The PDK used here is ASAP7 with modified .lib files: the timing, capacitance and power values were changed, while the .lef, .gds and wire RC files are unchanged. All results below are for the modified .lib, and differ from what the original PDK gives.

### src/rtl/mem_write_buffer_if.sv
// Avalon-MM bus bundle used on both sides of the posted-write buffer.
// The master drives the request fields; the slave answers with readdata/waitrequest.
interface mem_write_buffer_if #(
  parameter int ADDR_W = 32,
  parameter int DATA_W = 32
);
  logic [ADDR_W-1:0]   address;
  logic                write;
  logic                read;
  logic [DATA_W-1:0]   writedata;
  logic [DATA_W/8-1:0] byteenable;
  logic [DATA_W-1:0]   readdata;
  logic                waitrequest;

  modport master (
    output address, write, read, writedata, byteenable,
    input  readdata, waitrequest
  );

  modport slave (
    input  address, write, read, writedata, byteenable,
    output readdata, waitrequest
  );
endinterface

### src/rtl/mem_write_buffer.sv
// Posted-write buffer: CPU writes land in a small FIFO and retire in order downstream;
// reads wait for the FIFO to drain, then pass through as one blocking transfer.
module mem_write_buffer #(
  parameter int ADDR_W = 32,
  parameter int DATA_W = 32,
  parameter int DEPTH  = 4
) (
  input  logic        clk,
  input  logic        reset_n,
  mem_write_buffer_if.slave  s,
  mem_write_buffer_if.master m,
  input  logic [1:0]  csr_address,
  input  logic        csr_read,
  input  logic        csr_write,
  output logic [31:0] csr_readdata
);
  localparam int BE_W    = DATA_W / 8;
  localparam int PTR_W   = $clog2(DEPTH) + 1;
  localparam int ENTRY_W = ADDR_W + DATA_W + BE_W;

  localparam logic [1:0] ST_IDLE  = 2'd0;
  localparam logic [1:0] ST_DRAIN = 2'd1;
  localparam logic [1:0] ST_READ  = 2'd2;
  localparam logic [1:0] ST_RESP  = 2'd3;

  logic [1:0]         state_reg, state_next;
  logic [ENTRY_W-1:0] fifo_mem [DEPTH];
  logic [PTR_W-1:0]   wr_ptr_reg, rd_ptr_reg;
  logic [PTR_W-1:0]   level, level_next;
  logic [31:0]        level_next_w;
  logic               full, empty, push, pop;
  logic               m_write_int, m_read_int;
  logic [ENTRY_W-1:0] head;
  logic [DATA_W-1:0]  s_readdata_reg;
  logic [31:0]        wr_retired_reg, rd_done_reg, max_fill_reg, csr_readdata_reg;

  assign level = wr_ptr_reg - rd_ptr_reg;
  assign empty = (wr_ptr_reg == rd_ptr_reg);
  assign full  = (wr_ptr_reg[PTR_W-1] != rd_ptr_reg[PTR_W-1]) &&
                 (wr_ptr_reg[PTR_W-2:0] == rd_ptr_reg[PTR_W-2:0]);
  assign head  = fifo_mem[rd_ptr_reg[PTR_W-2:0]];

  // Pushes only in IDLE and never into a full FIFO, even if a pop frees a slot this cycle.
  assign push        = reset_n && (state_reg == ST_IDLE) && s.write && !s.read && !full;
  assign m_write_int = reset_n && (state_reg != ST_READ) && !empty;
  assign m_read_int  = reset_n && (state_reg == ST_READ);
  assign pop         = m_write_int && !m.waitrequest;

  assign level_next   = level + PTR_W'(push) - PTR_W'(pop);
  assign level_next_w = 32'(level_next);

  assign m.write      = m_write_int;
  assign m.read       = m_read_int;
  assign m.address    = (state_reg == ST_READ) ? s.address : head[ENTRY_W-1 -: ADDR_W];
  assign m.writedata  = head[BE_W +: DATA_W];
  assign m.byteenable = (state_reg == ST_READ) ? s.byteenable : head[BE_W-1:0];

  assign s.readdata   = s_readdata_reg;
  assign csr_readdata = csr_readdata_reg;

  always_comb begin
    s.waitrequest = 1'b1;
    if (reset_n) begin
      case (state_reg)
        ST_IDLE: s.waitrequest = !push;
        ST_RESP: s.waitrequest = 1'b0;
        default: s.waitrequest = 1'b1;
      endcase
    end
  end

  always_comb begin
    state_next = state_reg;
    case (state_reg)
      ST_IDLE:  if (s.read) state_next = empty ? ST_READ : ST_DRAIN;
      // Leave DRAIN right after the pop that empties the FIFO.
      ST_DRAIN: if (empty || (pop && level == PTR_W'(1))) state_next = ST_READ;
      ST_READ:  if (!m.waitrequest) state_next = ST_RESP;
      default:  state_next = ST_IDLE;
    endcase
  end

  always_ff @(posedge clk) begin
    if (push) fifo_mem[wr_ptr_reg[PTR_W-2:0]] <= {s.address, s.writedata, s.byteenable};
  end

  always_ff @(posedge clk) begin
    if (!reset_n) begin
      state_reg        <= ST_IDLE;
      wr_ptr_reg       <= '0;
      rd_ptr_reg       <= '0;
      s_readdata_reg   <= '0;
      wr_retired_reg   <= '0;
      rd_done_reg      <= '0;
      max_fill_reg     <= '0;
      csr_readdata_reg <= '0;
    end else begin
      state_reg <= state_next;
      if (push) wr_ptr_reg <= wr_ptr_reg + PTR_W'(1);
      if (pop)  rd_ptr_reg <= rd_ptr_reg + PTR_W'(1);
      if (state_reg == ST_READ && !m.waitrequest) s_readdata_reg <= m.readdata;

      // A clear overrides any increment landing on the same edge.
      if (csr_write) begin
        wr_retired_reg <= '0;
        rd_done_reg    <= '0;
        max_fill_reg   <= '0;
      end else begin
        wr_retired_reg <= wr_retired_reg + 32'(pop);
        rd_done_reg    <= rd_done_reg + 32'(state_reg == ST_RESP);
        if (level_next_w > max_fill_reg) max_fill_reg <= level_next_w;
      end

      if (csr_read) begin
        case (csr_address)
          2'd0:    csr_readdata_reg <= 32'(level);
          2'd1:    csr_readdata_reg <= wr_retired_reg;
          2'd2:    csr_readdata_reg <= rd_done_reg;
          default: csr_readdata_reg <= max_fill_reg;
        endcase
      end
    end
  end
endmodule

### src/flat_wrapper.sv
// flat-port wrapper written by rule: the top's interface ports become plain ports
module mem_write_buffer_flat 
#(
  parameter int ADDR_W = 32,
  parameter int DATA_W = 32,
  parameter int DEPTH  = 4
)
  (clk, reset_n, csr_address, csr_read, csr_write, csr_readdata, s_address, s_write, s_read, s_writedata, s_byteenable, s_readdata, s_waitrequest, m_address, m_write, m_read, m_writedata, m_byteenable, m_readdata, m_waitrequest);
  mem_write_buffer_if #(.ADDR_W(ADDR_W), .DATA_W(DATA_W)) s_i ();
  mem_write_buffer_if #(.ADDR_W(ADDR_W), .DATA_W(DATA_W)) m_i ();
  input  logic clk;
  input  logic reset_n;
  input  logic [1:0] csr_address;
  input  logic csr_read;
  input  logic csr_write;
  output logic [31:0] csr_readdata;
  input wire logic [$bits(s_i.address)-1:0] s_address;
  input wire logic [$bits(s_i.write)-1:0] s_write;
  input wire logic [$bits(s_i.read)-1:0] s_read;
  input wire logic [$bits(s_i.writedata)-1:0] s_writedata;
  input wire logic [$bits(s_i.byteenable)-1:0] s_byteenable;
  output wire logic [$bits(s_i.readdata)-1:0] s_readdata;
  output wire logic [$bits(s_i.waitrequest)-1:0] s_waitrequest;
  output wire logic [$bits(m_i.address)-1:0] m_address;
  output wire logic [$bits(m_i.write)-1:0] m_write;
  output wire logic [$bits(m_i.read)-1:0] m_read;
  output wire logic [$bits(m_i.writedata)-1:0] m_writedata;
  output wire logic [$bits(m_i.byteenable)-1:0] m_byteenable;
  input wire logic [$bits(m_i.readdata)-1:0] m_readdata;
  input wire logic [$bits(m_i.waitrequest)-1:0] m_waitrequest;
  assign s_i.address = s_address;
  assign s_i.write = s_write;
  assign s_i.read = s_read;
  assign s_i.writedata = s_writedata;
  assign s_i.byteenable = s_byteenable;
  assign s_readdata = s_i.readdata;
  assign s_waitrequest = s_i.waitrequest;
  assign m_address = m_i.address;
  assign m_write = m_i.write;
  assign m_read = m_i.read;
  assign m_writedata = m_i.writedata;
  assign m_byteenable = m_i.byteenable;
  assign m_i.readdata = m_readdata;
  assign m_i.waitrequest = m_waitrequest;
  mem_write_buffer #(.ADDR_W(ADDR_W), .DATA_W(DATA_W), .DEPTH(DEPTH)) u_core (.clk(clk), .reset_n(reset_n), .s(s_i), .m(m_i), .csr_address(csr_address), .csr_read(csr_read), .csr_write(csr_write), .csr_readdata(csr_readdata));
endmodule
### config.mk
export PLATFORM = asap7
export DESIGN_NAME = mem_write_buffer_flat
export DESIGN_NICKNAME = d
export VERILOG_FILES = /design/src/rtl/mem_write_buffer_if.sv /design/src/rtl/mem_write_buffer.sv /design/src/flat_wrapper.sv
export SDC_FILE = /design/constraint.sdc
export NUM_CORES = 1
export LEC_CHECK = 0
export BUFFER_PORTS_ARGS = -buffer_cell BUFx2_ASAP7_75t_R
export CAP_MARGIN = 5
export CORE_MARGIN = 1
export CORE_UTILIZATION = 64
export CORNER = TC
export CTS_CLUSTER_SIZE = 10
export DETAILED_ROUTE_END_ITERATION = 7
export GPL_TIMING_DRIVEN = 0
export PLACE_DENSITY = 0.91
export SETUP_SLACK_MARGIN = 50.0
export SYNTH_ARGS = -nofsm -noshare
export SYNTH_HDL_FRONTEND = slang
export SYNTH_SLANG_ARGS = --single-unit
export TC_NLDM_LIB_FILES = /design/modified/asap7sc7p5t_AO_RVT_TT_nldm_211120.lib /design/modified/asap7sc7p5t_INVBUF_RVT_TT_nldm_220122.lib /design/modified/asap7sc7p5t_OA_RVT_TT_nldm_211120.lib /design/modified/asap7sc7p5t_SIMPLE_RVT_TT_nldm_211120.lib /design/modified/asap7sc7p5t_SEQ_RVT_TT_nldm_220123.lib
export TNS_END_PERCENT = 20
### constraint.sdc
# times in ps, capacitances in fF
create_clock -name clk -period 660 [get_ports clk]
set_clock_uncertainty 20 [all_clocks]
set_input_delay 132 -clock clk [delete_from_list [all_inputs] [get_ports clk]]
set_output_delay 132 -clock clk [all_outputs]
set_load 10 [all_outputs]
### asap7_excerpts/config.mk
# From asap7/config.mk (excerpt)
# A value set with ?= is a default, which the design's own settings replace.
export DONT_USE_CELLS          = *x1p*_ASAP7* *xp*_ASAP7*
export DONT_USE_CELLS          += SDF* ICG*
export PLACE_DENSITY ?= 0.60
export MIN_ROUTING_LAYER       ?= M2
export MIN_CLK_ROUTING_LAYER   ?= M4
export MAX_ROUTING_LAYER       ?= M7
### asap7_excerpts/tech.lef
# From asap7/lef/asap7_tech_1x_201209.lef (excerpt)
LAYER M2
  TYPE ROUTING ;
  DIRECTION HORIZONTAL ;
  WIDTH 0.018 ;
  PITCH 0.045 0.036 ;
END M2
LAYER M3
  TYPE ROUTING ;
  DIRECTION VERTICAL ;
  PITCH 0.036 ;
  WIDTH 0.018 ;
END M3
LAYER M4
  TYPE ROUTING ;
  DIRECTION HORIZONTAL ;
  PITCH 0.048 ;
  WIDTH 0.024 ;
END M4
LAYER M5
  TYPE ROUTING ;
  DIRECTION VERTICAL ;
  PITCH 0.048 ;
  WIDTH 0.024 ;
END M5
LAYER M6
  TYPE ROUTING ;
  DIRECTION HORIZONTAL ;
  PITCH 0.064 ;
  WIDTH 0.032 ;
END M6
LAYER M7
  TYPE ROUTING ;
  DIRECTION VERTICAL ;
  PITCH 0.064 ;
  WIDTH 0.032 ;
  TYPE ROUTING ;
  DIRECTION VERTICAL ;
END M7
# From asap7/lef/asap7sc7p5t_28_R_1x_220121a.lef (excerpt)
SITE asap7sc7p5t
  CLASS CORE ;
  SIZE 0.054 BY 0.270 ;
END asap7sc7p5t
### asap7_excerpts/setRC.tcl
# From asap7/setRC.tcl (excerpt)
# kohm/um and fF/um, for estimates until the routed wires are extracted.
set_layer_rc -layer M2 -resistance 4.62311E-02 -capacitance 1.84542E-01
set_layer_rc -layer M3 -resistance 3.63251E-02 -capacitance 1.53955E-01
set_layer_rc -layer M4 -resistance 2.03083E-02 -capacitance 1.89434E-01
set_layer_rc -layer M5 -resistance 1.93005E-02 -capacitance 1.71593E-01
set_layer_rc -layer M6 -resistance 1.18619E-02 -capacitance 1.76146E-01
set_layer_rc -layer M7 -resistance 1.25311E-02 -capacitance 1.47030E-01
set_wire_rc -signal -resistance 3.23151E-02 -capacitance 1.73323E-01
set_wire_rc -clock -resistance 5.13971E-02 -capacitance 1.44549E-01
### asap7_excerpts/modified/cells.lib
/* modified .lib: these are not the original PDK's values */
/* Excerpt of the modified library that the flow read. It holds, for a selection of cell families,
   the type with the most total area after synthesis of the first run. Some cells of the worst setup
   path after synthesis of the first run are included. Some of that path's arcs have their delay
   table, with only the index points near the path's slews and loads. Of an arc's conditions, only
   those that set its delay on the path are kept. Further tables are examples, with their first few
   index points only. All files have the units and conditions of the first. Everything else is left
   out. */
/* /design/modified/asap7sc7p5t_AO_RVT_TT_nldm_211120.lib (modified) */
library (asap7sc7p5t_AO_RVT_TT_nldm_211120) {
  delay_model : table_lookup;
  capacitive_load_unit (1,ff);
  leakage_power_unit : "1pW";
  time_unit : "1ps";
  voltage_unit : "1V";
  nom_voltage : 0.7;
  lu_table_template (delay_template_7x7_x1) {
    variable_1 : input_net_transition;
    variable_2 : total_output_net_capacitance;
  }
  power_lut_template (power_template_7x7_x1) {
    variable_1 : input_transition_time;
    variable_2 : total_output_net_capacitance;
  }
  cell (AO21x1_ASAP7_75t_R) {
    area : 0.08748;
    leakage_power () {
      value : 90.9998;
    }
    pin (Y) {
      direction : output;
      function : "(A1 * A2) + (B)";
      timing () {
        related_pin : "B";
        timing_sense : positive_unate;
        timing_type : combinational;
        when : "(!A1 * A2)";
        cell_fall (delay_template_7x7_x1) {
          index_1 ("5, 10, 20");
          index_2 ("0.72, 1.44");
          values ( \
            "19.7695, 22.6681", \
            "20.9555, 23.8544", \
            "23.3865, 26.2662" \
          );
        }
      }
      internal_power () {
        related_pin : "B";
        when : "(!A1 * !A2)";
        rise_power (power_template_7x7_x1) {
          index_1 ("5, 10, 20");
          index_2 ("0.72, 1.44");
          values ( \
            "0.122297, 0.127202", \
            "0.117264, 0.121892", \
            "0.112332, 0.116232" \
          );
        }
      }
    }
    pin (A1) {
      direction : input;
      capacitance : 0.567145;
    }
    pin (A2) {
      direction : input;
      capacitance : 0.58142;
    }
    pin (B) {
      direction : input;
      capacitance : 0.582152;
    }
  }
}
/* /design/modified/asap7sc7p5t_INVBUF_RVT_TT_nldm_220122.lib (modified) */
library (asap7sc7p5t_INVBUF_RVT_TT_nldm_211120) {
  lu_table_template (delay_template_7x7_x1) {
    variable_1 : input_net_transition;
    variable_2 : total_output_net_capacitance;
  }
  cell (BUFx2_ASAP7_75t_R) {
    area : 0.0729;
    leakage_power () {
      value : 57.2989;
    }
    pin (Y) {
      direction : output;
      function : "A";
      timing () {
        related_pin : "A";
        timing_sense : positive_unate;
        timing_type : combinational;
        cell_rise (delay_template_7x7_x1) {
          index_1 ("5, 10, 20");
          index_2 ("2.88, 5.76, 11.52");
          values ( \
            "21.5194, 27.8686, 40.0238", \
            "23.3345, 29.7999, 41.8828", \
            "26.7908, 33.1119, 45.1919" \
          );
        }
      }
    }
    pin (A) {
      direction : input;
      capacitance : 0.448794;
    }
  }
  cell (INVx1_ASAP7_75t_R) {
    area : 0.04374;
    leakage_power () {
      value : 25.5794;
    }
    pin (Y) {
      direction : output;
      function : "!A";
      timing () {
        related_pin : "A";
        timing_sense : negative_unate;
        timing_type : combinational;
        cell_rise (delay_template_7x7_x1) {
          index_1 ("5, 10");
          index_2 ("0.72, 1.44, 2.88");
          values ( \
            "5.94015, 8.46348, 13.3949", \
            "7.48145, 9.98967, 14.8891" \
          );
        }
      }
    }
    pin (A) {
      direction : input;
      capacitance : 0.613729;
    }
  }
}
/* /design/modified/asap7sc7p5t_OA_RVT_TT_nldm_211120.lib (modified) */
library (asap7sc7p5t_OA_RVT_TT_nldm_211120) {
  lu_table_template (delay_template_7x7_x1) {
    variable_1 : input_net_transition;
    variable_2 : total_output_net_capacitance;
  }
  cell (OA211x2_ASAP7_75t_R) {
    area : 0.11664;
    leakage_power () {
      value : 69.7162;
    }
    pin (Y) {
      direction : output;
      function : "(A1 * B * C) + (A2 * B * C)";
    }
    pin (A1) {
      direction : input;
      capacitance : 0.414878;
    }
    pin (A2) {
      direction : input;
      capacitance : 0.439372;
    }
    pin (B) {
      direction : input;
      capacitance : 0.33474;
    }
    pin (C) {
      direction : input;
      capacitance : 0.343786;
    }
  }
  cell (OA21x2_ASAP7_75t_R) {
    area : 0.10206;
    pin (Y) {
      direction : output;
      function : "(A1 * B) + (A2 * B)";
      timing () {
        related_pin : "B";
        timing_sense : positive_unate;
        timing_type : combinational;
        when : "(A1 * !A2)";
        cell_rise (delay_template_7x7_x1) {
          index_1 ("10, 20, 40, 80");
          index_2 ("1.44, 2.88, 5.76");
          values ( \
            "21.3375, 24.7562, 30.7017", \
            "23.4661, 26.8793, 32.814", \
            "27.2445, 30.6992, 36.6859", \
            "32.9152, 36.4639, 42.5177" \
          );
        }
      }
    }
    pin (A1) {
      direction : input;
      capacitance : 0.471481;
    }
    pin (A2) {
      direction : input;
      capacitance : 0.497157;
    }
    pin (B) {
      direction : input;
      capacitance : 0.486756;
    }
  }
}
/* /design/modified/asap7sc7p5t_SIMPLE_RVT_TT_nldm_211120.lib (modified) */
library (asap7sc7p5t_SIMPLE_RVT_TT_nldm_211120) {
  lu_table_template (delay_template_7x7_x1) {
    variable_1 : input_net_transition;
    variable_2 : total_output_net_capacitance;
  }
  power_lut_template (power_template_7x7_x1) {
    variable_1 : input_transition_time;
    variable_2 : total_output_net_capacitance;
  }
  cell (AND3x1_ASAP7_75t_R) {
    area : 0.08748;
    leakage_power () {
      value : 36.2736;
    }
    pin (Y) {
      direction : output;
      function : "(A * B * C)";
    }
    pin (A) {
      direction : input;
      capacitance : 0.507189;
    }
    pin (B) {
      direction : input;
      capacitance : 0.475593;
    }
    pin (C) {
      direction : input;
      capacitance : 0.474969;
    }
  }
  cell (AND5x1_ASAP7_75t_R) {
    area : 0.11664;
    pin (Y) {
      direction : output;
      function : "(A * B * C * D * E)";
      timing () {
        related_pin : "C";
        timing_sense : positive_unate;
        timing_type : combinational;
        cell_fall (delay_template_7x7_x1) {
          index_1 ("20, 40, 80");
          index_2 ("5.76, 11.52");
          values ( \
            "32.6591, 46.9438", \
            "37.7664, 52.0573", \
            "45.5299, 59.7764" \
          );
        }
      }
    }
    pin (A) {
      direction : input;
      capacitance : 0.44329;
    }
    pin (B) {
      direction : input;
      capacitance : 0.402189;
    }
    pin (C) {
      direction : input;
      capacitance : 0.401391;
    }
    pin (D) {
      direction : input;
      capacitance : 0.402629;
    }
    pin (E) {
      direction : input;
      capacitance : 0.434321;
    }
  }
  cell (FAx1_ASAP7_75t_R) {
    area : 0.20412;
    leakage_power () {
      value : 103.973;
    }
    pin (CON) {
      direction : output;
      function : "(!A * !B) + (!A * !CI) + (!B * !CI)";
      timing () {
        related_pin : "CI";
        timing_sense : negative_unate;
        timing_type : combinational;
        when : "(A * !B)";
        cell_fall (delay_template_7x7_x1) {
          index_1 ("10, 20");
          index_2 ("0.72, 1.44");
          values ( \
            "8.99517, 11.4386", \
            "10.7646, 13.2235" \
          );
        }
      }
    }
    pin (SN) {
      direction : output;
      function : "(A * B * !CI) + (A * !B * CI) + (!A * B * CI) + (!A * !B * !CI)";
    }
    pin (A) {
      direction : input;
      capacitance : 2.13754;
    }
    pin (B) {
      direction : input;
      capacitance : 2.33615;
    }
    pin (CI) {
      direction : input;
      capacitance : 1.74852;
    }
  }
  cell (NAND2x1_ASAP7_75t_R) {
    area : 0.08748;
    leakage_power () {
      value : 42.8807;
    }
    pin (Y) {
      direction : output;
      function : "(!A) + (!B)";
      timing () {
        related_pin : "A";
        timing_sense : negative_unate;
        timing_type : combinational;
        cell_rise (delay_template_7x7_x1) {
          index_1 ("5, 10");
          index_2 ("0.72, 1.44, 2.88");
          values ( \
            "5.91495, 7.60454, 10.9", \
            "6.89272, 8.63778, 11.9222" \
          );
        }
      }
    }
    pin (A) {
      direction : input;
      capacitance : 0.930772;
    }
    pin (B) {
      direction : input;
      capacitance : 0.930911;
    }
  }
  cell (NOR2x1_ASAP7_75t_R) {
    area : 0.08748;
    leakage_power () {
      value : 59.9058;
    }
    pin (Y) {
      direction : output;
      function : "(!A * !B)";
      timing () {
        related_pin : "A";
        timing_sense : negative_unate;
        timing_type : combinational;
        cell_rise (delay_template_7x7_x1) {
          index_1 ("5, 10, 20");
          index_2 ("0.72, 1.44, 2.88");
          values ( \
            "7.69181, 10.017, 14.5977", \
            "8.93795, 11.2815, 15.886", \
            "10.9165, 13.5242, 18.1535" \
          );
        }
      }
      internal_power () {
        related_pin : "B";
        rise_power (power_template_7x7_x1) {
          index_1 ("5, 10");
          index_2 ("0.72, 1.44");
          values ( \
            "0.200711, 0.204645", \
            "0.194348, 0.200401" \
          );
        }
      }
    }
    pin (A) {
      direction : input;
      capacitance : 1.00136;
    }
    pin (B) {
      direction : input;
      capacitance : 1.01718;
    }
  }
  cell (OR3x1_ASAP7_75t_R) {
    area : 0.08748;
    leakage_power () {
      value : 38.5267;
    }
    pin (Y) {
      direction : output;
      function : "(A) + (B) + (C)";
    }
    pin (A) {
      direction : input;
      capacitance : 0.556018;
    }
    pin (B) {
      direction : input;
      capacitance : 0.519878;
    }
    pin (C) {
      direction : input;
      capacitance : 0.520147;
    }
  }
  cell (OR5x1_ASAP7_75t_R) {
    area : 0.11664;
    pin (Y) {
      direction : output;
      function : "(A) + (B) + (C) + (D) + (E)";
      timing () {
        related_pin : "E";
        timing_sense : positive_unate;
        timing_type : combinational;
        cell_fall (delay_template_7x7_x1) {
          index_1 ("5, 10, 20");
          index_2 ("1.44, 2.88, 5.76");
          values ( \
            "41.9881, 48.073, 58.04", \
            "42.8828, 49.003, 58.9664", \
            "44.4704, 50.5855, 60.5473" \
          );
        }
      }
    }
    pin (A) {
      direction : input;
      capacitance : 0.485661;
    }
    pin (B) {
      direction : input;
      capacitance : 0.441487;
    }
    pin (C) {
      direction : input;
      capacitance : 0.439926;
    }
    pin (D) {
      direction : input;
      capacitance : 0.440518;
    }
    pin (E) {
      direction : input;
      capacitance : 0.475587;
    }
  }
  cell (XNOR2x2_ASAP7_75t_R) {
    area : 0.16038;
    pin (Y) {
      direction : output;
      function : "(A * B) + (!A * !B)";
      timing () {
        related_pin : "B";
        timing_sense : negative_unate;
        timing_type : combinational;
        when : "!A";
        cell_fall (delay_template_7x7_x1) {
          index_1 ("5, 10");
          index_2 ("1.44, 2.88");
          values ( \
            "20.819, 23.0481", \
            "21.724, 23.9325" \
          );
        }
      }
    }
    pin (A) {
      direction : input;
      capacitance : 0.865663;
    }
    pin (B) {
      direction : input;
      capacitance : 0.83691;
    }
  }
  cell (XOR2x2_ASAP7_75t_R) {
    area : 0.16038;
    leakage_power () {
      value : 95.718;
    }
    pin (Y) {
      direction : output;
      function : "(A * !B) + (!A * B)";
    }
    pin (A) {
      direction : input;
      capacitance : 0.819545;
    }
    pin (B) {
      direction : input;
      capacitance : 0.865108;
    }
  }
}
/* /design/modified/asap7sc7p5t_SEQ_RVT_TT_nldm_220123.lib (modified) */
library (asap7sc7p5t_SEQ_RVT_TT_nldm_220123) {
  lu_table_template (delay_template_7x7) {
    variable_1 : input_net_transition;
    variable_2 : total_output_net_capacitance;
  }
  power_lut_template (passive_power_template_7x1) {
    variable_1 : input_transition_time;
  }
  cell (DFFHQNx1_ASAP7_75t_R) {
    area : 0.2916;
    leakage_power () {
      value : 167.708;
    }
    pin (QN) {
      direction : output;
      function : "IQN";
      timing () {
        related_pin : "CLK";
        timing_sense : non_unate;
        timing_type : rising_edge;
        cell_rise (delay_template_7x7) {
          index_1 ("5, 10");
          index_2 ("0.72, 1.44");
          values ( \
            "28.1314, 31.0551", \
            "29.1668, 32.0938" \
          );
        }
      }
    }
    pin (CLK) {
      direction : input;
      capacitance : 0.498473;
      internal_power () {
        when : "(!D * !QN)";
        fall_power (passive_power_template_7x1) {
          index_1 ("5, 10");
          values ( \
            "0.568099, 0.564701" \
          );
        }
      }
    }
    pin (D) {
      direction : input;
      capacitance : 0.586763;
    }
    ff (IQN,IQNN) {
      clocked_on : "CLK";
      next_state : "!D";
    }
  }
}
The following results are with the modified .lib, not the original.
## Yosys cells after proc, flatten, opt, wreduce, memory -nomap -nowiden

Memory sizes are Yosys's and may differ from the RTL's. A register that Yosys moved wholly into a read port is not among the register bits.
Index checks and enable logic that the tools add are counted.

| storage, ports and cells | value |
|---|---|
| register bits after elaboration | 139 |
| RAM bits | 272 |
| bits of input ports | 109 |
| output and inout port bits | 135 |
| word-level logic and storage cells | 66 |
| memories kept | 1 |

Memories:

| name | depth | bits a word | read ports | clocked after memory_dff | wr ports | RTL line | source |
|---|---|---|---|---|---|---|---|
| u_core.fifo_mem | 4 | 68 | 1 | 1 | 1 | mem_write_buffer.sv:27 | `logic [ENTRY_W-1:0] fifo_mem [DEPTH];` |

| operators by class | value |
|---|---|
| add/subtract/negate cells | 7 |
| magnitude comparators | 1 |
| equal/unequal tests | 13 |
| multiplexer cells | 14 |
| bitwise logic cells | 1 |
| reduce and logical (&&, ||, !) cells | 21 |

Operator list:

| cell | count |
|---|---|
| $pmux W32 S3 | 1 |
| $add A32 B1 Y32 | 2 |
| $mux W32 | 1 |
| $mux W2 | 6 |
| $logic_and A1 B1 Y1 | 11 |
| $add A3 B1 Y3 const B | 2 |
| $eq A2 B2 Y1 const B | 3 |
| $ne A2 B2 Y1 const B | 3 |
| $pmux W2 S3 | 1 |
| $logic_not A1 Y1 | 5 |
| $eq A2 B1 Y1 const B | 2 |
| $logic_not A2 Y1 | 2 |
| $mux W4 | 1 |
| $add A3 B1 Y3 | 1 |
| $eq A3 B1 Y1 const B | 1 |
| $eq A3 B3 Y1 | 1 |
| $gt A3 B3 Y1 | 1 |
| $mux W1 | 3 |
| $reduce_and A3 Y1 | 1 |
| $sub A3 B1 Y3 | 1 |
| $sub A3 B3 Y3 | 1 |
| $eq A2 B2 Y1 | 1 |
| $ne A2 B1 Y1 const B | 1 |
| $pmux W1 S2 | 1 |
| other kinds (4) | 4 |

## Longest topological paths before layout

Gate-level depths: netlist of the first run.

| depth | value |
|---|---|
| depth after elaboration | 8 |
| mapped depth | 13 |
| mapped depth without buffers | 10 |

## Worst setup path before layout of the first run

Ideal clock, no wire load.

| timing path | value |
|---|---|
| kind | in2reg |
| start point | in s_read |
| end point | reg u_core.max_fill_reg[0] |
| arrival | 398.5 ps |
| required time | 636.6 ps |
| path slack | 238.0 ps |
| stages | 12 |
| path buffers | 2 |
| cell sequence | INVx1 -> AND5x1 -> OA21x2 -> BUFx2 -> OA21x2 -> BUFx2 -> FAx1 -> XNOR2x2 -> XNOR2x2 -> OR5x1 -> AND5x1 -> AO21x1 |

| on the way | value |
|---|---|
| word-level cells in the longest chain between the ends | 6 |

Ends and longest elaborated chain:

| item | RTL line | source |
|---|---|---|
| start, declared | flat_wrapper.sv:19 | `input wire logic [$bits(s_i.read)-1:0] s_read;` |
| $logic_not A1 Y1 * | mem_write_buffer.sv:44 | `assign push = reset_n && (state_reg == ST_IDLE) && s.write && !s.read && !full;` |
| $logic_and A1 B1 Y1 * (2 in series) | mem_write_buffer.sv:44 |  |
| $add A3 B1 Y3 * | mem_write_buffer.sv:49 | `assign level_next = level + PTR_W'(push) - PTR_W'(pop);` |
| $sub A3 B1 Y3 * | mem_write_buffer.sv:49 |  |
| $gt A3 B3 Y1 | mem_write_buffer.sv:111 | `if (level_next_w > max_fill_reg) max_fill_reg <= level_next_w;` |
| end signal, assigned | mem_write_buffer.sv:111 |  |
| end, declared | mem_write_buffer.sv:35 | `logic [31:0] wr_retired_reg, rd_done_reg, max_fill_reg, csr_readdata_reg;` |

Every way passes the cells marked *; elsewhere a longest branch is shown, timed or not.
A chain may end at the register's enable or synchronous reset.

## Cells and area after synthesis of the first run, for the excerpt's cell types

Cells by type:

| library cell | count | area (sq um) |
|---|---|---|
| DFFHQNx1 | 413 | 120.431 |
| AO21x1 | 310 | 27.119 |
| NOR2x1 | 278 | 24.319 |
| OA211x2 | 169 | 19.712 |
| BUFx2 | 215 | 15.674 |
| NAND2x1 | 173 | 15.134 |
| INVx1 | 194 | 8.486 |
| OA21x2 | 76 | 7.757 |
| OR3x1 | 80 | 6.998 |
| AND3x1 | 52 | 4.549 |
| XOR2x2 | 20 | 3.208 |
| XNOR2x2 | 13 | 2.085 |
| OR5x1 | 9 | 1.050 |
| AND5x1 | 4 | 0.467 |
| FAx1 | 2 | 0.408 |
| types not in the excerpt (15) | 191 | 20.033 |
| total | 2199 | 277.428 |

## Cell delays on the worst setup path before layout of the first run

Ideal clock, no wire load.

| start of the path | value |
|---|---|
| kind | in2reg |
| arrival at the input port | 132.0 ps |

Arcs:

| library cell | timing arc | edge in and out | input transition (ps) | fanout | load (fF) | arc delay (ps) | arrival at the output (ps) |
|---|---|---|---|---|---|---|---|
| INVx1 | A->Y | fall->rise | 0.0 | 1 | 0.40 | 3.3 | 135.3 |
| AND5x1 | D->Y | rise->rise | 4.2 | 1 | 0.49 | 29.2 | 164.5 |
| OA21x2 | B->Y | rise->rise | 11.3 | 1 | 0.45 | 19.3 | 183.8 |
| BUFx2 | A->Y | rise->rise | 7.5 | 9 | 6.68 | 30.8 | 214.5 |
| OA21x2 | B->Y | rise->rise | 34.5 | 1 | 0.45 | 23.8 | 238.4 |
| BUFx2 | A->Y | rise->rise | 7.9 | 4 | 3.16 | 23.2 | 261.6 |
| FAx1 | CI->CON | rise->fall | 18.8 | 1 | 0.74 | 10.6 | 272.2 |
| XNOR2x2 | B->Y | fall->rise | 14.6 | 1 | 0.84 | 18.1 | 290.3 |
| XNOR2x2 | B->Y | rise->fall | 6.7 | 3 | 2.78 | 23.2 | 313.5 |
| OR5x1 | E->Y | fall->fall | 10.1 | 3 | 2.00 | 45.3 | 358.8 |
| AND5x1 | C->Y | fall->fall | 21.4 | 1 | 0.58 | 20.2 | 379.0 |
| AO21x1 | B->Y | fall->fall | 6.4 | 1 | 0.58 | 19.6 | 398.5 |

| end of the path | value |
|---|---|
| arrival | 398.5 ps |
| required time | 636.6 ps |
| path slack | 238.0 ps |

The following results are with the modified .lib, not the original.
==> results of run 1 <==
[worst max-delay path by stage]
stage | to | depth (start not counted)
finish | m_address[0] | 8
global route | m_address[10] | 8
CTS | m_address[27] | 8
detailed placement | m_write | 6
global placement | m_write | 6
floorplan | u_core.max_fill_reg[0] | 12
[area by class of cell]
cell class              instances  share of cell area [%]
plain buffers                 218                    5.11
clock buffers                  87                    4.19
clock inverters                 7                   0.186
inverters                     194                    2.71
multi-input cells            1374                    42.3
flip-flops and latches        413                    38.4
well taps                     152                    1.42
repair buffers                242                    5.63
[cells by family (layout without fill, tap and decap cells)]
group	count (synthesis)	in the layout	synth area share, %
flip-flops	413	413	43.4
XOR/XNOR	33	33	1.91
buffers and inverters	412	748	8.82
AND/OR/NAND/NOR	700	700	22.4
adder cells (fa/ha/maj)	3	3	0.194
AO/OA/AOI/OAI	638	638	23.3
[power groups by stage]
stage / Combinational (mW) / Sequential (mW) / Clock, mW
6_report: 0.691 / 1.02 / 0.599
5_1_grt: 0.716 / 1.02 / 0.623
4_1_cts: 0.691 / 1.02 / 0.598
3_5_place_dp: 0.689 / 1.04 / 0
3_3_place_gp: 0.681 / 1.04 / 0
2_1_floorplan: 0.578 / 1.03 / 0
[layout by cell type (no fill, tap or decap), types with 21 or more instances in the layout]
master	n
NAND2x1	173
NOR2x1	278
OA211x2	169
BUFx3	21
AO21x1	310
BUFx8	51
DFFHQNx1	413
AND3x1	52
INVx1	194
OR2x2	49
OR3x1	80
BUFx2	457
AND2x2	30
OA21x2	76
OAI21x1	73
[worst max-delay path, cell delays in order (launching register included)]
cell and delay (ps):
DFFHQNx1 32, BUFx2 25, BUFx2 35, BUFx2 51, NAND2x1 8, OA211x2 34, OR3x1 27, OA21x2 17
BUFx2 37
[per-layer routing]
layer / track usage [%] / up-vias
M7: 0 / -
M6: 0 / 0
M5: 3.58 / 0
M4: 4.62 / 231
M3: 28.1 / 1411
M2: 29.5 / 10700
M1: - / 7845
[metrics by stage]
step                      power [mW]  setup WS (ps)
after floorplan                 1.61            238
after global placement          1.72            162
after detailed placement        1.73            160
after CTS                       2.31            126
after global routing            2.36            112
final                           2.31            128
==> flow_summary_export.csv, run 1 <==
group,metric,value,unit
run_status,status,"complete, no violations",
floorplanning,die_y,22.8,um
sta,slew_headroom,73.0,%
route,routed_wirelength,5.97,mm
clock_tree,clock_latency,112,ps
route,wl_per_cell,2.22,um
route,wl_m2,2.05,mm
sta,fmax,1880,MHz
global_route,grt_pass1_vias,19300,
sta,timing.final.crit_period,532,ps
layout,area.growth.synth_to_final,12.9,%
setup_path,crit_path_start_kind,"register",
yosys,synthArstFlopShare,0,%
layout,largest_reg_flops,272,
layout,drive_above_1_share,36.1,%
layout,antenna_cells,0,
place,gp_congestion,0.584,
setup_path,arrival,380,ps
yosys,syn_area,277,sq um
setup_path,critPathMaxFanout,10,
clock_tree,postCtsSetupBuffers,0,
layout,multi_input_area,133,sq um
yosys,ys_types,30,
yosys,ys_top_cells_by_count,"413 x DFFHQNx1, 310 x AO21x1, 278 x NOR2x1",
layout,fin_area,313,sq um
clock_tree,cts_resized,0,
yosys,avgSynthCellArea,0.126,sq um
floorplanning,initial_core_util,65.0,%
setup_path,crit_path_end_kind,"output port",
clock_tree,htree_levels,2,
floorplanning,row_count,76,
yosys,yosysMostFrequentCell,"DFFHQNx1",
clock_tree,numClockSinks,413,
setup_path,required,508,ps
clock_tree,clkTransAtPathRegs,16,ps
power_and_ir_drop,internal_power,1.55,mW
floorplanning,die_area,521,sq um
sta,whs,17.5,ps
run,maxCapViolations,0,
setup_path,rr_worst_depth,12,
setup_path,regToRegEndpoint,"u_core.max_fill_reg[0]",
clock_tree,clockRootBuffer,"BUFx4",
yosys,seq_area_frac_synth,43.4,%
yosys,yosysTopAreaCellShare,43.4,%
layout,utilization,73.4,%
power_and_ir_drop,power_frac_seq,44.1,%
route,post-route-drc-count,0,
hold_path,holdPathStages,1,
power_and_ir_drop,p_sw,0.759,mW
sta,rsz0062_at_grt,"no",
yosys,synth_fp_nets,2310,
sta,fin_crit_sh,80.6,%
yosys,synth.area.top_cells,"DFFHQNx1 43%, AO21x1 9.8%, NOR2x1 8.8%",
global_route,grtUsageTotal,13.5,%
place,numPortBuffers,242,
route,wl_m4,749,um
layout,nNetsFinal,2610,
clock_tree,max-clock-path-buffers,3,
power_and_ir_drop,p_per_area,7360,mW/mm^2
yosys,ys_warn_count,1,
layout,seq_area,120,sq um
layout,fillerInstances,2006,
global_route,globalRouteOverflowTotal,0,
sta,tightest_slew,86.3,ps
sta,hold_viol,0,
power_and_ir_drop,leakage,166,nW
floorplanning,core_area,427,sq um
global_route,grt_pass1_wl,9.43,mm
global_route,grt_max_degree,16,
hold_path,hold_path.class,"register to register",
yosys,ys.flop_type,"DFFHQNx1",
route,drt-pass1-iter-count,4,
clock_tree,cts_buffers,56,
route,wl_m3,2.94,mm
place,dpl.hpwl,4.30,mm
place,dp.cells,2593,
clock_tree,cts-hold-fix-buffers,0,
layout,final_cells,2687,
route,avgViaCountPerCell,7.52,
power_and_ir_drop,switching_share,32.9,%
setup_path,worstReg2RegStart,"u_core.state_reg[0]",
hold_path,holdPathEnd,"u_core.max_fill_reg[2]",
yosys,yosysTopAreaCell,"DFFHQNx1",
route,vias,20200,
yosys,syn_inst,2199,
power_and_ir_drop,pwr-share-clk,26.0,%
hold_path,min_from,"u_core.max_fill_reg[2]",
route,drtIter0Drc,443,
floorplanning,die_x,22.8,um
setup_path,r2r_setup_slack,282,ps
floorplanning,io_pins,244,
setup_path,criticalPathCategory,"register to output port",
sta,report.final.slew_viol_count,0,
clock_tree,cts_tree,"built",
power_and_ir_drop,power_frac_comb,30.0,%
sta,setup_viol,0,
sta,fin_setup_tns,0,ps
place,placed_cell_area,300,sq um
yosys,yosys_register_bits,413,
route,ant_nets,0,
power_and_ir_drop,vdd_drop_max,3.47,mV
route,highest_layer,"M5",
(Power assumes the default switching activity.)
==> run 2, diff against run 1 <==
--- a/config.mk
+++ b/config.mk
@@ -5,15 +5,16 @@
 export SDC_FILE = /design/constraint.sdc
 export NUM_CORES = 1
 export LEC_CHECK = 0
+export ABC_AREA = 1
 export BUFFER_PORTS_ARGS = -buffer_cell BUFx2_ASAP7_75t_R
 export CAP_MARGIN = 5
 export CORE_MARGIN = 1
-export CORE_UTILIZATION = 64
+export CORE_UTILIZATION = 59
 export CORNER = TC
 export CTS_CLUSTER_SIZE = 10
 export DETAILED_ROUTE_END_ITERATION = 7
 export GPL_TIMING_DRIVEN = 0
-export PLACE_DENSITY = 0.91
+export PLACE_DENSITY = 0.85
 export SETUP_SLACK_MARGIN = 50.0
 export SYNTH_ARGS = -nofsm -noshare
 export SYNTH_HDL_FRONTEND = slang
==> constraint.sdc (replaced) <==
# times in ps, capacitances in fF
create_clock -name clk -period 550 [get_ports clk]
set_clock_uncertainty 20 [all_clocks]
set_input_delay 110 -clock clk [delete_from_list [all_inputs] [get_ports clk]]
set_output_delay 110 -clock clk [all_outputs]
set_load 10 [all_outputs]
The following results are with the modified .lib, not the original.
==> run 2 against run 1 <==
Compared with the run above:
- final area is 3.9% higher
- total power rose by 18%
- wire length increased by 4.1%
- non-clock buffer count down 38
- synthesized cell count is 3.9% higher
- global-route usage shrank 0.85 points
- cell count up 1.9%
==> flow_summary_export.csv, run 2 <==
group,metric,value,unit
yosys,ys.flop_type,"DFFHQNx1",
power_and_ir_drop,internal_power,1.86,mW
setup_path,crit_path_end_kind,"output port",
clock_tree,clkTransAtPathRegs,12,ps
setup_path,required,420,ps
power_and_ir_drop,power_frac_comb,27.4,%
floorplanning,die_area,580,sq um
global_route,grtUsageTotal,12.7,%
global_route,grt_max_degree,13,
yosys,seq_area_frac_synth,41.9,%
route,wl_per_cell,2.27,um
layout,most-common-layout-cells,"467 x NAND2x1, 413 x DFFHQNx1, 387 x BUFx2, 307 x AO21x1, 274 x OA21x2",
yosys,syn_inst,2285,
layout,nNetsFinal,2685,
clock_tree,cts-hold-fix-buffers,0,
sta,rsz0062_at_grt,"yes",
place,gp_congestion,0.590,
yosys,synthArstFlopShare,0,%
clock_tree,cts_tree,"built",
power_and_ir_drop,pwr-share-clk,30.8,%
floorplanning,die_y,24.1,um
layout,largest_reg_flops,272,
run,maxCapViolations,0,
layout,final_common_cell,"NAND2x1",
route,avgViaCountPerCell,7.47,
yosys,yosys_register_bits,413,
clock_tree,clockRootBuffer,"BUFx8",
yosys,ys_types,35,
setup_path,criticalPathCategory,"register to output port",
setup_path,critPathMaxFanout,10,
power_and_ir_drop,switching_share,31.7,%
power_and_ir_drop,p_sw,0.861,mW
yosys,avgSynthCellArea,0.126,sq um
sta,hold_viol,0,
clock_tree,cts_buffers,47,
layout,drive_above_1_share,33.8,%
route,routed_wirelength,6.21,mm
global_route,grt_pass1_wl,9.75,mm
floorplanning,initial_core_util,59.7,%
yosys,syn_area,288,sq um
global_route,grt_pass1_vias,19500,
yosys,ys_warn_count,1,
layout,utilization,67.5,%
sta,setup_viol,0,
hold_path,hold_path.class,"register to register",
route,post-route-drc-count,0,
clock_tree,numClockSinks,413,
sta,timing.final.crit_period,493,ps
yosys,yosysTopAreaCellShare,41.9,%
yosys,yosysMostFrequentCell,"NAND2x1",
floorplanning,row_count,81,
route,vias,20500,
yosys,yosysTopAreaCell,"DFFHQNx1",
place,numPortBuffers,240,
clock_tree,htree_levels,2,
power_and_ir_drop,power_frac_seq,41.8,%
layout,fillerInstances,2415,
yosys,synth_fp_nets,2396,
clock_tree,cts_resized,2,
floorplanning,die_x,24.1,um
floorplanning,core_area,482,sq um
route,ant_nets,0,
yosys,ys_top_cells_by_count,"467 x NAND2x1, 413 x DFFHQNx1, 307 x AO21x1",
layout,area.growth.synth_to_final,13.1,%
sta,whs,18.8,ps
global_route,globalRouteOverflowTotal,0,
sta,report.final.slew_viol_count,0,
layout,antenna_cells,0,
setup_path,arrival,363,ps
power_and_ir_drop,vdd_drop_max,6.33,mV
sta,fin_crit_sh,89.6,%
clock_tree,postCtsSetupBuffers,0,
sta,fin_setup_tns,0,ps
setup_path,crit_path_start_kind,"register",
route,drtIter0Drc,253,
route,drt-pass1-iter-count,4,
run_status,status,"complete, no violations",
clock_tree,max-clock-path-buffers,3,
yosys,synth.area.top_cells,"DFFHQNx1 42%, NAND2x1 14%, OA21x2 9.7%",
power_and_ir_drop,leakage,176,nW
place,dpl.hpwl,4.46,mm
sta,slew_headroom,77.3,%
sta,fmax,2030,MHz
power_and_ir_drop,p_per_area,8350,mW/mm^2
floorplanning,io_pins,244,
clock_tree,clock_latency,99,ps
sta,tightest_slew,72.5,ps
run 2: path summary, 6_finish.rpt:
| kind | from | to | slack (ps) | cells after the start |
|---|---|---|---|---|
| worst min register to register | u_core.rd_done_reg[11] | u_core.rd_done_reg[11] | 19 | 2 |
| worst max register to register | u_core.wr_ptr_reg[1] | u_core.max_fill_reg[0] | 213 | 15 |
| worst min-delay path | u_core.rd_done_reg[11] | u_core.rd_done_reg[11] | 19 | 2 |
| worst max-delay path | register | m_writedata[30] | 57 | 8 |
run 2: critical path, cell delays in order, from the launching register on:
cell      delay [ps]
DFFHQNx1          29
BUFx2             29
INVx1             21
BUFx2             42
BUFx2             44
AO21x1            26
AO21x1            24
NAND2x1            8
BUFx2             38
run 2: cell families after synthesis:
family          Yosys count  synth area share (%)
buf+inv                 439                  9.13
xor+xnor                 37                  2.07
simple gates            664                  21.1
fa+ha+maj                 2                 0.142
compound gates          730                  25.7
flops                   413                  41.9
run 2: cell type report:
class	count	area [sq um]	area share, %
multi-input combinational	1433	141	43.3
sequential	413	120	37.0
timing repair buffer	240	17.5	5.38
buffer	182	15.0	4.62
clock buffer	48	14.7	4.51
inverter	257	11.3	3.47
tap	162	4.72	1.45
clock inverter	3	0.787	0.242
run 2: power groups by stage:
stage          clock network [mW]  logic [mW]  registers, mW
2_1_floorplan                   0       0.625           1.15
3_3_place_gp                    0       0.738           1.15
3_5_place_dp                    0       0.743           1.16
4_1_cts                     0.841       0.747           1.13
5_1_grt                     0.871       0.772           1.14
6_report                    0.838       0.745           1.13
run 2: per-layer routing:
layer  GRT usage (%)  vias up  wire (um)
M7                 0        -          0
M6                 0        0          0
M5              3.69        0        237
M4              3.79      204        744
M3              25.3     1380       2920
M2              29.2    10900       2310
M1                 -     7968          -
run 2: metrics by stage:
step	worst slack (ps)	instances	total power, mW	cell area, sq um
floorplan	173	2285	1.77	288
finish	57.4	2738	2.72	325
CTS	50.1	2738	2.72	325
global placement	122	2687	1.89	310
global route	45.1	2738	2.78	325
detailed placement	119	2687	1.90	310
==> run 3, diff against run 2 <==
--- a/config.mk
+++ b/config.mk
@@ -8,13 +8,16 @@
 export ABC_AREA = 1
 export BUFFER_PORTS_ARGS = -buffer_cell BUFx2_ASAP7_75t_R
 export CAP_MARGIN = 5
+export CELL_PAD_IN_SITES_DETAIL_PLACEMENT = 1
+export CELL_PAD_IN_SITES_GLOBAL_PLACEMENT = 1
 export CORE_MARGIN = 1
-export CORE_UTILIZATION = 59
+export CORE_UTILIZATION = 48
 export CORNER = TC
+export CTS_BUF_LIST = BUFx4_ASAP7_75t_R
 export CTS_CLUSTER_SIZE = 10
 export DETAILED_ROUTE_END_ITERATION = 7
 export GPL_TIMING_DRIVEN = 0
-export PLACE_DENSITY = 0.85
+export PLACE_DENSITY = 0.87
 export SETUP_SLACK_MARGIN = 50.0
 export SYNTH_ARGS = -nofsm -noshare
 export SYNTH_HDL_FRONTEND = slang
The following results are with the modified .lib, not the original.
==> run 3 against run 2 <==
Compared with the run above:
- first-iteration DRC count increased by 13%
- sequential cell count unchanged
- register-to-register slack got worse by 7 ps
- die area increased by 21%
- total power decreased by 3.6%
- sequential power about the same
- clock-buffer cell count increased by 90
- wire length increased by 12%
- critical path type unchanged
- core utilization decreased by 13 points
- sequential share of layout area decreased by 0.11 points
- largest power group unchanged
- hold slack got worse by 4.4 ps
- maximum frequency increased by 2.8%
==> flow_summary_export.csv, run 3 (same netlist as run 2, synthesis figures left out) <==
group,metric,value,unit
run_status,status,"complete, no violations",
setup_path,crit_path_start_kind,"register",
clock_tree,clockRootBuffer,"BUFx4",
floorplanning,core_area,593,sq um
layout,drive_above_1_share,36.5,%
sta,tightest_slew,79.6,ps
global_route,grt_pass1_vias,21000,
setup_path,required,420,ps
route,wl_per_cell,2.43,um
floorplanning,row_count,90,
layout,final_common_cell,"NAND2x1",
setup_path,criticalPathCategory,"register to output port",
sta,setup_ws,71.0,ps
hold_path,holdPathEnd,"u_core.fifo_mem[1][13]",
sta,fin_crit_sh,87.1,%
sta,rsz0062_at_grt,"yes",
place,dpl.hpwl,5.04,mm
route,avgViaCountPerCell,7.27,
global_route,grtUsageTotal,11.9,%
sta,setup_viol,0,
sta,fmax,2090,MHz
power_and_ir_drop,p_per_area,8030,mW/mm^2
layout,fin_area,326,sq um
power_and_ir_drop,vdd_drop_max,2.15,mV
power_and_ir_drop,power_frac_comb,28.9,%
layout,fillerInstances,4260,
clock_tree,clkTransAtPathRegs,17,ps
layout,utilization,55.0,%
global_route,grt_max_degree,13,
place,pre_cts_slack,105,ps
global_route,grt_pass1_wl,10.8,mm
sta,slew_headroom,75.1,%
setup_path,arrival,349,ps
setup_path,rr_worst_depth,15,
floorplanning,die_area,701,sq um
floorplanning,io_pins,244,
setup_path,regToRegEndpoint,"u_core.max_fill_reg[0]",
setup_path,critPathMaxFanout,10,
hold_path,min_from,"s_writedata[9]",
power_and_ir_drop,leakage,174,nW
layout,nNetsFinal,2727,
clock_tree,cts_tree,"built",
place,dp.cells,2705,
hold_path,holdPathStages,2,
global_route,globalRouteOverflowTotal,0,
route,wl_m4,683,um
layout,antenna_cells,0,
route,ant_nets,0,
layout,most-common-layout-cells,"467 x NAND2x1, 413 x DFFHQNx1, 356 x BUFx2, 307 x AO21x1, 274 x OA21x2",
route,wl_m2,2.68,mm
power_and_ir_drop,pwr-share-clk,28.2,%
route,drt-pass1-iter-count,4,
clock_tree,htree_levels,3,
layout,largest_reg_flops,272,
floorplanning,initial_core_util,48.5,%
hold_path,hold_path.class,"input pin to register",
clock_tree,max-clock-path-buffers,3,
layout,area.growth.synth_to_final,13.5,%
route,drtIter0Drc,287,
sta,report.final.slew_viol_count,0,
place,numPortBuffers,240,
route,wl_m3,3.31,mm
clock_tree,numClockSinks,413,
power_and_ir_drop,switching_share,33.1,%
power_and_ir_drop,power_frac_seq,43.0,%
floorplanning,die_x,26.5,um
setup_path,worstReg2RegStart,"u_core.wr_ptr_reg[1]",
run,maxCapViolations,0,
layout,final_cells,2864,
place,gp_congestion,0.587,
clock_tree,cts_buffers,88,
power_and_ir_drop,p_total,2.62,mW
sta,hold_viol,0,
clock_tree,clock_latency,109,ps
setup_path,crit_path_end_kind,"output port",
setup_path,r2r_setup_slack,206,ps
sta,fin_setup_tns,0,ps
power_and_ir_drop,p_sw,0.866,mW
clock_tree,postCtsSetupBuffers,0,
floorplanning,die_y,26.5,um
route,routed_wirelength,6.95,mm
route,post-route-drc-count,0,
sta,whs,14.4,ps
sta,timing.final.crit_period,479,ps
route,vias,20800,
place,placed_cell_area,310,sq um
power_and_ir_drop,internal_power,1.75,mW
-- run 3: cell count changes in the layout (fill, tap and decap cells not counted), sizes merged --
cell,change
CKINVDC,-2
INV,+19
BUF,+91
-- run 3: power groups by stage --
stage / clock (mW) / sequential (mW) / combinational (mW)
4_1_cts: 0.743 / 1.13 / 0.753
3_3_place_gp: 0 / 1.15 / 0.742
5_1_grt: 0.782 / 1.13 / 0.784
2_1_floorplan: 0 / 1.15 / 0.625
3_5_place_dp: 0 / 1.16 / 0.749
6_report: 0.738 / 1.13 / 0.756
-- run 3: final cells by class --
class | instances | area [sq um] | share of cell area [%]
plain buffers | 182 | 15.2 | 4.66
clock buffers | 138 | 14.1 | 4.32
clock inverters | 20 | 1.20 | 0.366
inverters | 257 | 11.3 | 3.47
multi-input cells | 1433 | 141 | 43.2
flip-flops and latches | 413 | 120 | 36.9
well taps | 180 | 5.25 | 1.61
repair buffers | 241 | 17.9 | 5.49
-- run 3: worst max-delay path: stages, from the launching register on --
cell	delay [ps]
DFFHQNx1	32
BUFx3	31
INVx2	23
BUFx4f	33
BUFx4f	33
AOI21x1	16
OA22x2	22
BUFx2	38
-- run 3: timing repair --
item / in CTS / in global routing
resized for setup: 8 / 33
setup endpoints to repair: 55 / 68
hold endpoints to repair: 0 / 1
hold buffers: 0 / 1
-- run 3: how the worst max path moves through the flow --
| stage | startpoint | endpoint | slack (ps) | cells after the start |
|---|---|---|---|---|
| floorplan | reset_n | s_waitrequest | 173 | 5 |
| detailed placement | reset_n | s_waitrequest | 105 | 6 |
| CTS | register | m_address[20] | 47 | 7 |
| finish | register | m_address[17] | 71 | 7 |
| global placement | reset_n | s_waitrequest | 107 | 6 |
| global route | u_core.state_reg[1] | m_address[13] | 49 | 7 |
-- run 3: routing by layer --
| layer | up-vias | GRT usage, % | share of wire [%] |
|---|---|---|---|
| M1 | 8119 | - | - |
| M2 | 11400 | 26.6 | 39 |
| M3 | 1084 | 23.9 | 48 |
| M4 | 220 | 3.74 | 9.8 |
| M5 | 0 | 3.63 | 3.9 |
| M6 | 0 | 0 | 0 |
| M7 | - | 0 | 0 |
